[config.mk]
export PLATFORM = asap7
export DESIGN_NAME = alu_cmp_rs
export DESIGN_NICKNAME = d
export VERILOG_FILES = /design/src/rtl/rv32i_types.sv /design/src/rtl/alu_cmp_rs_select.sv /design/src/rtl/alu_cmp_rs.sv
export SDC_FILE = /design/constraint.sdc
export NUM_CORES = 2
export LEC_CHECK = 0
export CORE_ASPECT_RATIO = 0.9
export CORE_MARGIN = 1
export CORE_UTILIZATION = 40
export CORNER = TC
export DETAILED_ROUTE_END_ITERATION = 6
export DONT_BUFFER_PORTS = 1
export HOLD_SLACK_MARGIN = 15.0
export SYNTH_ARGS = -nofsm -noshare
export SYNTH_HDL_FRONTEND = slang
export SYNTH_SLANG_ARGS = --single-unit
[constraint.sdc]
# times in ps, capacitances in fF
create_clock -name clk -period 400 [get_ports clk]
set_clock_uncertainty 5 [all_clocks]
set_input_delay 0 -clock clk [delete_from_list [all_inputs] [get_ports clk]]
set_output_delay 0 -clock clk [all_outputs]
set_load 3 [all_outputs]
[src/rtl/rv32i_types.sv]
// Shared RV32I out-of-order core types: instruction/control payloads and the
// ALU/CMP reservation-station entry layout.
package rv32i_types;

  localparam int unsigned XLEN                 = 32;
  localparam int unsigned ALU_RS_DEPTH_DEFAULT = 8;
  localparam int unsigned TAG_W_DEFAULT        = 6;

  typedef enum logic [3:0] {
    ALU_ADD  = 4'd0,
    ALU_SUB  = 4'd1,
    ALU_SLL  = 4'd2,
    ALU_SLT  = 4'd3,
    ALU_SLTU = 4'd4,
    ALU_XOR  = 4'd5,
    ALU_SRL  = 4'd6,
    ALU_SRA  = 4'd7,
    ALU_OR   = 4'd8,
    ALU_AND  = 4'd9
  } alu_op_t;

  typedef enum logic [2:0] {
    CMP_BEQ  = 3'd0,
    CMP_BNE  = 3'd1,
    CMP_BLT  = 3'd2,
    CMP_BGE  = 3'd3,
    CMP_BLTU = 3'd4,
    CMP_BGEU = 3'd5
  } cmp_op_t;

  typedef struct packed {
    alu_op_t alu_op;
    cmp_op_t cmp_op;
    logic    is_cmp;
    logic    use_imm;
    logic    use_pc;
  } ctrl_word_t;

  typedef struct packed {
    logic [XLEN-1:0]          pc;
    logic [XLEN-1:0]          imm;
    logic [4:0]               rd_arch;
    logic [TAG_W_DEFAULT-1:0] rd_tag;
    logic [XLEN-1:0]          rs1_data;
    logic [XLEN-1:0]          rs2_data;
  } ooo_instr_t;

  typedef struct packed {
    logic [TAG_W_DEFAULT-1:0] tag;
    logic                     rdy;
  } rs_src_t;

  typedef struct packed {
    logic       valid;
    ooo_instr_t instr;
    ctrl_word_t ctrl;
    rs_src_t    src1;
    rs_src_t    src2;
  } alu_rs_entry_t;

endpackage

[src/rtl/alu_cmp_rs_select.sv]
// Issue picker for the ALU/CMP reservation station: one-hot grant over ready entries.
// ALU_CMP_RS_OLDEST_FIRST_EN selects the oldest ready entry; otherwise the lowest index wins.
module alu_cmp_rs_select #(
  parameter int unsigned DEPTH = 8,
  parameter int unsigned AGE_W = 3
) (
  input  logic [DEPTH-1:0]            ready,
  input  logic [DEPTH-1:0][AGE_W-1:0] age,
  output logic [DEPTH-1:0]            sel_onehot,
  output logic                        any_valid
);

  assign any_valid = |ready;

`ifdef ALU_CMP_RS_OLDEST_FIRST_EN
  logic [AGE_W-1:0] best_age;
  logic             found;

  // Strictly-greater compare keeps the lowest index on an age tie.
  always_comb begin
    sel_onehot = '0;
    best_age   = '0;
    found      = 1'b0;
    for (int i = 0; i < int'(DEPTH); i++) begin
      if (ready[i] && (!found || (age[i] > best_age))) begin
        sel_onehot    = '0;
        sel_onehot[i] = 1'b1;
        best_age      = age[i];
        found         = 1'b1;
      end
    end
  end
`else
  logic unused_age;
  assign unused_age = ^age;

  always_comb begin
    sel_onehot = '0;
    for (int i = int'(DEPTH) - 1; i >= 0; i--) begin
      if (ready[i]) begin
        sel_onehot    = '0;
        sel_onehot[i] = 1'b1;
      end
    end
  end
`endif

endmodule

[src/rtl/alu_cmp_rs.sv]
// Reservation station for the ALU/CMP unit: holds dispatched ops, snoops the CDB
// for operands, issues operand-complete entries. Optional macro ALU_CMP_RS_OLDEST_FIRST_EN.
module alu_cmp_rs
  import rv32i_types::*;
#(
  parameter int unsigned DEPTH = ALU_RS_DEPTH_DEFAULT,
  parameter int unsigned TAG_W = TAG_W_DEFAULT
) (
  input  logic                     clk,
  input  logic                     rst_n,
  input  logic                     flush,
  input  logic                     dispatch_valid,
  output logic                     dispatch_ready,
  input  ooo_instr_t               dispatch_instr,
  input  ctrl_word_t               dispatch_ctrl,
  input  logic [TAG_W-1:0]         dispatch_rs1_tag,
  input  logic                     dispatch_rs1_rdy,
  input  logic [TAG_W-1:0]         dispatch_rs2_tag,
  input  logic                     dispatch_rs2_rdy,
  input  logic                     cdb_valid,
  input  logic [TAG_W-1:0]         cdb_tag,
  input  logic [31:0]              cdb_data,
  output logic                     issue_valid,
  input  logic                     issue_ready,
  output ooo_instr_t               issue_instr,
  output ctrl_word_t               issue_ctrl,
  output logic [$clog2(DEPTH):0]   occupancy
);

  localparam int unsigned IDX_W = $clog2(DEPTH);
  localparam int unsigned OCC_W = $clog2(DEPTH) + 1;
  localparam int unsigned AGE_W = $clog2(DEPTH);

  // Entry tags use the package tag width, so TAG_W is expected to equal TAG_W_DEFAULT.
  alu_rs_entry_t entries_q [DEPTH];
  alu_rs_entry_t entries_d [DEPTH];
  alu_rs_entry_t new_entry;

  logic [DEPTH-1:0]            ready_vec;
  logic [DEPTH-1:0]            sel_onehot;
  logic [DEPTH-1:0][AGE_W-1:0] age_vec;
  logic                        any_ready;
  logic                        dispatch_fire;
  logic                        issue_fire;
  logic [IDX_W-1:0]            free_idx;
  logic [OCC_W-1:0]            occupancy_d;
  logic                        dispatch_ready_d;

  assign dispatch_fire = dispatch_valid & dispatch_ready;
  assign issue_fire    = issue_valid & issue_ready;

  always_comb begin
    for (int i = 0; i < int'(DEPTH); i++) begin
      ready_vec[i] = entries_q[i].valid & entries_q[i].src1.rdy & entries_q[i].src2.rdy;
    end
  end

  // Lowest-index empty slot receives the next dispatch.
  always_comb begin
    free_idx = '0;
    for (int i = int'(DEPTH) - 1; i >= 0; i--) begin
      if (!entries_q[i].valid) free_idx = IDX_W'(i);
    end
  end

  alu_cmp_rs_select #(
    .DEPTH (DEPTH),
    .AGE_W (AGE_W)
  ) u_select (
    .ready      (ready_vec),
    .age        (age_vec),
    .sel_onehot (sel_onehot),
    .any_valid  (any_ready)
  );

  // Issue payload comes straight from the selected registered entry.
  always_comb begin
    issue_valid = any_ready;
    issue_instr = '0;
    issue_ctrl  = '0;
    for (int i = 0; i < int'(DEPTH); i++) begin
      if (sel_onehot[i]) begin
        issue_instr = entries_q[i].instr;
        issue_ctrl  = entries_q[i].ctrl;
      end
    end
  end

  // Incoming entry, with a same-cycle CDB broadcast captured for missing sources.
  always_comb begin
    new_entry            = '0;
    new_entry.valid      = 1'b1;
    new_entry.instr      = dispatch_instr;
    new_entry.ctrl       = dispatch_ctrl;
    new_entry.src1.tag   = dispatch_rs1_tag;
    new_entry.src1.rdy   = dispatch_rs1_rdy;
    new_entry.src2.tag   = dispatch_rs2_tag;
    new_entry.src2.rdy   = dispatch_rs2_rdy;
    if (cdb_valid && !dispatch_rs1_rdy && (dispatch_rs1_tag == cdb_tag)) begin
      new_entry.instr.rs1_data = cdb_data;
      new_entry.src1.rdy       = 1'b1;
    end
    if (cdb_valid && !dispatch_rs2_rdy && (dispatch_rs2_tag == cdb_tag)) begin
      new_entry.instr.rs2_data = cdb_data;
      new_entry.src2.rdy       = 1'b1;
    end
  end

  // Next-state: wakeup, then issue clear, then dispatch write; flush overrides all.
  always_comb begin
    for (int i = 0; i < int'(DEPTH); i++) begin
      entries_d[i] = entries_q[i];
      if (entries_q[i].valid && cdb_valid) begin
        if (!entries_q[i].src1.rdy && (entries_q[i].src1.tag == cdb_tag)) begin
          entries_d[i].instr.rs1_data = cdb_data;
          entries_d[i].src1.rdy       = 1'b1;
        end
        if (!entries_q[i].src2.rdy && (entries_q[i].src2.tag == cdb_tag)) begin
          entries_d[i].instr.rs2_data = cdb_data;
          entries_d[i].src2.rdy       = 1'b1;
        end
      end
      if (issue_fire && sel_onehot[i]) entries_d[i] = '0;
      if (dispatch_fire && (free_idx == IDX_W'(i))) entries_d[i] = new_entry;
      if (flush) entries_d[i] = '0;
    end
  end

  always_comb begin
    occupancy_d = occupancy;
    if (flush) begin
      occupancy_d = '0;
    end else begin
      occupancy_d = occupancy + OCC_W'(dispatch_fire) - OCC_W'(issue_fire);
    end
    dispatch_ready_d = (occupancy_d < OCC_W'(DEPTH));
  end

  always_ff @(posedge clk or negedge rst_n) begin
    if (!rst_n) begin
      for (int i = 0; i < int'(DEPTH); i++) entries_q[i] <= '0;
      occupancy      <= '0;
      dispatch_ready <= 1'b1;
    end else begin
      for (int i = 0; i < int'(DEPTH); i++) entries_q[i] <= entries_d[i];
      occupancy      <= occupancy_d;
      dispatch_ready <= dispatch_ready_d;
    end
  end

`ifdef ALU_CMP_RS_OLDEST_FIRST_EN
  logic [AGE_W-1:0] age_q [DEPTH];
  logic [AGE_W-1:0] age_d [DEPTH];

  // New entry starts at age 0; every other live entry ages by one, saturating.
  always_comb begin
    for (int i = 0; i < int'(DEPTH); i++) begin
      age_d[i]   = age_q[i];
      age_vec[i] = age_q[i];
      if (dispatch_fire) begin
        if (free_idx == IDX_W'(i)) begin
          age_d[i] = '0;
        end else if (entries_q[i].valid && (age_q[i] != {AGE_W{1'b1}})) begin
          age_d[i] = age_q[i] + AGE_W'(1);
        end
      end
    end
  end

  always_ff @(posedge clk or negedge rst_n) begin
    if (!rst_n) begin
      for (int i = 0; i < int'(DEPTH); i++) age_q[i] <= '0;
    end else begin
      for (int i = 0; i < int'(DEPTH); i++) age_q[i] <= age_d[i];
    end
  end
`else
  assign age_vec = '0;
`endif

endmodule

==> results.toml <==
[status]
status = "complete, but fails checks"
violations = "max-slew violations, negative setup slack"

[worst_setup_path]
cp_data_arrival_time_ps = 462
rr_worst_depth = 9
crit_type = "register to primary output"
cp-start-kind = "register"
r2r_start = "entries_q[655]$_DFFE_PN0P_"
worstPathRequired_ps = 395
endpoint_kind = "primary output"
r2r_end = "entries_q[592]$_DFFE_PN0P_"
r2r_slack_ps = -46
crit_fanout = 32

[pwr]
internal-power_w = 0.005455
combPwrFrac_pct = 17.2
power_density_nw_per_um2 = 6193
ir_worst_vdd_mv = 4.529
fin_total_pwr_w = 0.007942
swShare_pct = 31.30
clkPwrFrac_pct = 47.1
p_leak_nw = 975.1
pwr-share-seq_pct = 35.7
p_sw_w = 0.002486

[sta]
fin_ws_ps = -67.21
min_period_over_period_pct = 116.8
finalMaxSlewViolations = 185
setup_tns_ps = -28887
rsz0062_at_grt = "yes"
slew_headroom_pct = -31.32
max_freq_mhz = 2140
finalCriticalPeriod_ps = 467.2
worst_pin_slew_ps = 420.2
finalSetupViolations = 1297
finalHoldViolCount = 0
fin_hold_ws_ps = 25.45

[grt]
grt-ovfl-total = 0
grt_max_degree = 203
first_global_vias = 76750
grt_pass1_wl_mm = 50.15
grtUsageTotal_pct = 14.54

[detailed_routing]
vias_per_cell = 8.868
dr_total_vias = 90110
post_drt_wl_per_cell_um = 3.532
drtAntennaViolNets = 0
initialDrtViolationCount = 3106
routed_wl_mm = 35.89
drc = 0
first_pass_iters = 5

[clock_network]
path_clk_slew_ps = 23
clock_latency_ps = 109
cts_tree = "done"
clockBufferDepth = 3
clockRootBuffer = "BUFx16f"
cts_buffers = 76
cts.sinks = 1317
htree_levels = 3

[layout]
final_cell_area_sq_um = 1283
drive_above_1_share_pct = 37.21
syn_to_final_growth_pct = 24.20
antenna_cells = 0
nets = 9770

[yosys]
synth.area.top_cells = "DFFASRHQNx1, AO32x1, BUFx2"
yosys_most_used_dff = "DFFASRHQNx1"
yosysUniqueCellTypes = 44
yosysWarnings = 1
syn_area_per_cell_sq_um = 0.1505
seq_area_frac_synth_pct = 48.35
synth_most_common_cell = "DFFASRHQNx1"
synth_largest_area_cell = "DFFASRHQNx1"
ys_seq_elements = 1317
syn_inst = 6860
post-synth-top-area-fraction_pct = 48.35
async_flop_share_pct = 100.0
synth_common_cells = "DFFASRHQNx1, INVx1, AO32x1, BUFx2, NAND2x1"
syn_area_sq_um = 1033

[placed_design]
port_buffers = 0
gp_congestion = 0.6029
place_hpwl_mm = 20.47
dpl_cell_area_sq_um = 1089
dp_slack_ps = -3.181

[die]
fp.dieW_um = 55.56
die-area_sq_um = 2789
design.core.area_sq_um = 2572
num_rows = 178
die_y_um = 50.20
io_pins = 362
start_util_pct = 40.15

[hold_path]
hold_end = "entries_q[50]$_DFFE_PN0P_"
worstHoldPathType = "input pin to register"
min_path_cells = 9
min_from = "dispatch_instr[26]"

[run]
cap_violations = 0
==> critical path, stage by stage, from the launching register on <==
cell	delay (ps)
DFFASRHQNx1	72
OR3x2	47
BUFx10	30
OA211x2	74
AO21x1	25
OA211x2	44
OAI21x1	19
==> kinds of logic after synthesis <==
logic type	after synthesis	synth area share, %
buffers and inverters	1763	9.874
XOR/XNOR	111	1.724
flip-flops	1317	48.35
AO/OA/AOI/OAI	2587	30.60
AND/OR/NAND/NOR	1080	9.429
other	1	0.004236
adder cells (fa/ha/maj)	1	0.01977
==> placed cells by master, fill, tap and decap left out, types with 9 or more instances in the layout <==
cell            n
OA222x2       181
BUFx4f          9
OA22x2         84
OA21x2        240
INVx3          10
OR4x1          51
AO32x1        843
AO221x1        33
AOI22x1       193
BUFx6f        131
TIEHIx1      1317
INVx1        1034
BUFx8          14
AND3x1         51
BUFx12f        42
OA211x2       224
NAND2x2       118
AND2x2         75
OR2x2         333
BUFx2        1647
DFFASRHQNx1  1317
AO22x2         18
BUFx3         154
AND4x1         19
BUFx24         90
OAI21x1        98
XOR2x2         40
XNOR2x2        71
BUFx10         31
OAI22x1        85
BUFx16f        23
NOR2x1        112
AOI21x1       135
AO21x1        267
OR3x1          54
NAND2x1       232
AO22x1        178
==> power by group through the flow <==
| stage | Sequential [W] | Combinational [W] | Clock [W] |
|---|---|---|---|
| 3_3_place_gp | 0.00289 | 0.000928 | 0 |
| 4_1_cts | 0.00284 | 0.00131 | 0.00373 |
| 5_1_grt | 0.00284 | 0.00141 | 0.00385 |
| 3_5_place_dp | 0.00290 | 0.000935 | 0 |
| 6_report | 0.00283 | 0.00137 | 0.00374 |
| 2_1_floorplan | 0.00287 | 0.000761 | 0 |
==> stage by stage <==
| stage | instances | util (%) |
|---|---|---|
| 2_1_floorplan | 8176 | - |
| 3_3_place_gp | 8278 | 42.34 |
| 3_5_place_dp | 8278 | 42.34 |
| 4_1_cts | 10090 | 49.21 |
| 5_1_grt | 10160 | 49.87 |
| 6_report | 10160 | 49.87 |
==> routing by layer <==
| layer | track usage (%) | vias up | routed length (um) |
|---|---|---|---|
| M7 | 0.03733 | - | 14 |
| M6 | 0.09427 | 5 | 49 |
| M5 | 2.967 | 29 | 1153 |
| M4 | 4.411 | 837 | 5905 |
| M3 | 29.81 | 9718 | 17620 |
| M2 | 34.01 | 50570 | 11150 |
| M1 | - | 28960 | - |
==> state kept, by name (all words and copies together) (netlist names) <==
| name | cells |
|---|---|
| occupancy | 4 |
| dispatch_ready | 1 |
| entries_q | 1312 |
==> worst max-delay path by stage <==
stage                                 end  slack [ps]                         from
4_1_cts                   issue_instr[86]         -69  entries_q[1148]$_DFFE_PN0P_
5_1_grt                    issue_instr[2]         -77  entries_q[1155]$_DFFE_PN0P_
3_5_place_dp   entries_q[595]$_DFFE_PN0P_          -3  entries_q[1311]$_DFFE_PN0P_
2_1_floorplan      occupancy[2]$_DFF_PN0_          25  entries_q[1148]$_DFFE_PN0P_
6_report                   issue_instr[8]         -67  entries_q[1148]$_DFFE_PN0P_
3_3_place_gp              issue_instr[79]         0.3  entries_q[1147]$_DFFE_PN0P_
==> timing repair <==
item	in CTS	in global routing
setup buffers	25	36
endpoints found under the hold margin	1754	19
endpoints found under the setup margin	207	1772
hold buffers	1636	6
pin swaps	60	154
gates cloned	6	28
gates resized for setup	193	91
==> cell type report <==
cell class,instances,area [sq um]
Fill cell,12240,1289
Multi-Input combinational cell,3779,438.4
Inverter,1037,45.43
Timing Repair Buffer,2034,182.5
Sequential cell,1317,499.2
Clock inverter,31,5.628
Tie cell,1317,57.61
Clock buffer,110,38.07
Tap cell,536,15.63
No activity file was read; power rests on OpenSTA's default activity.
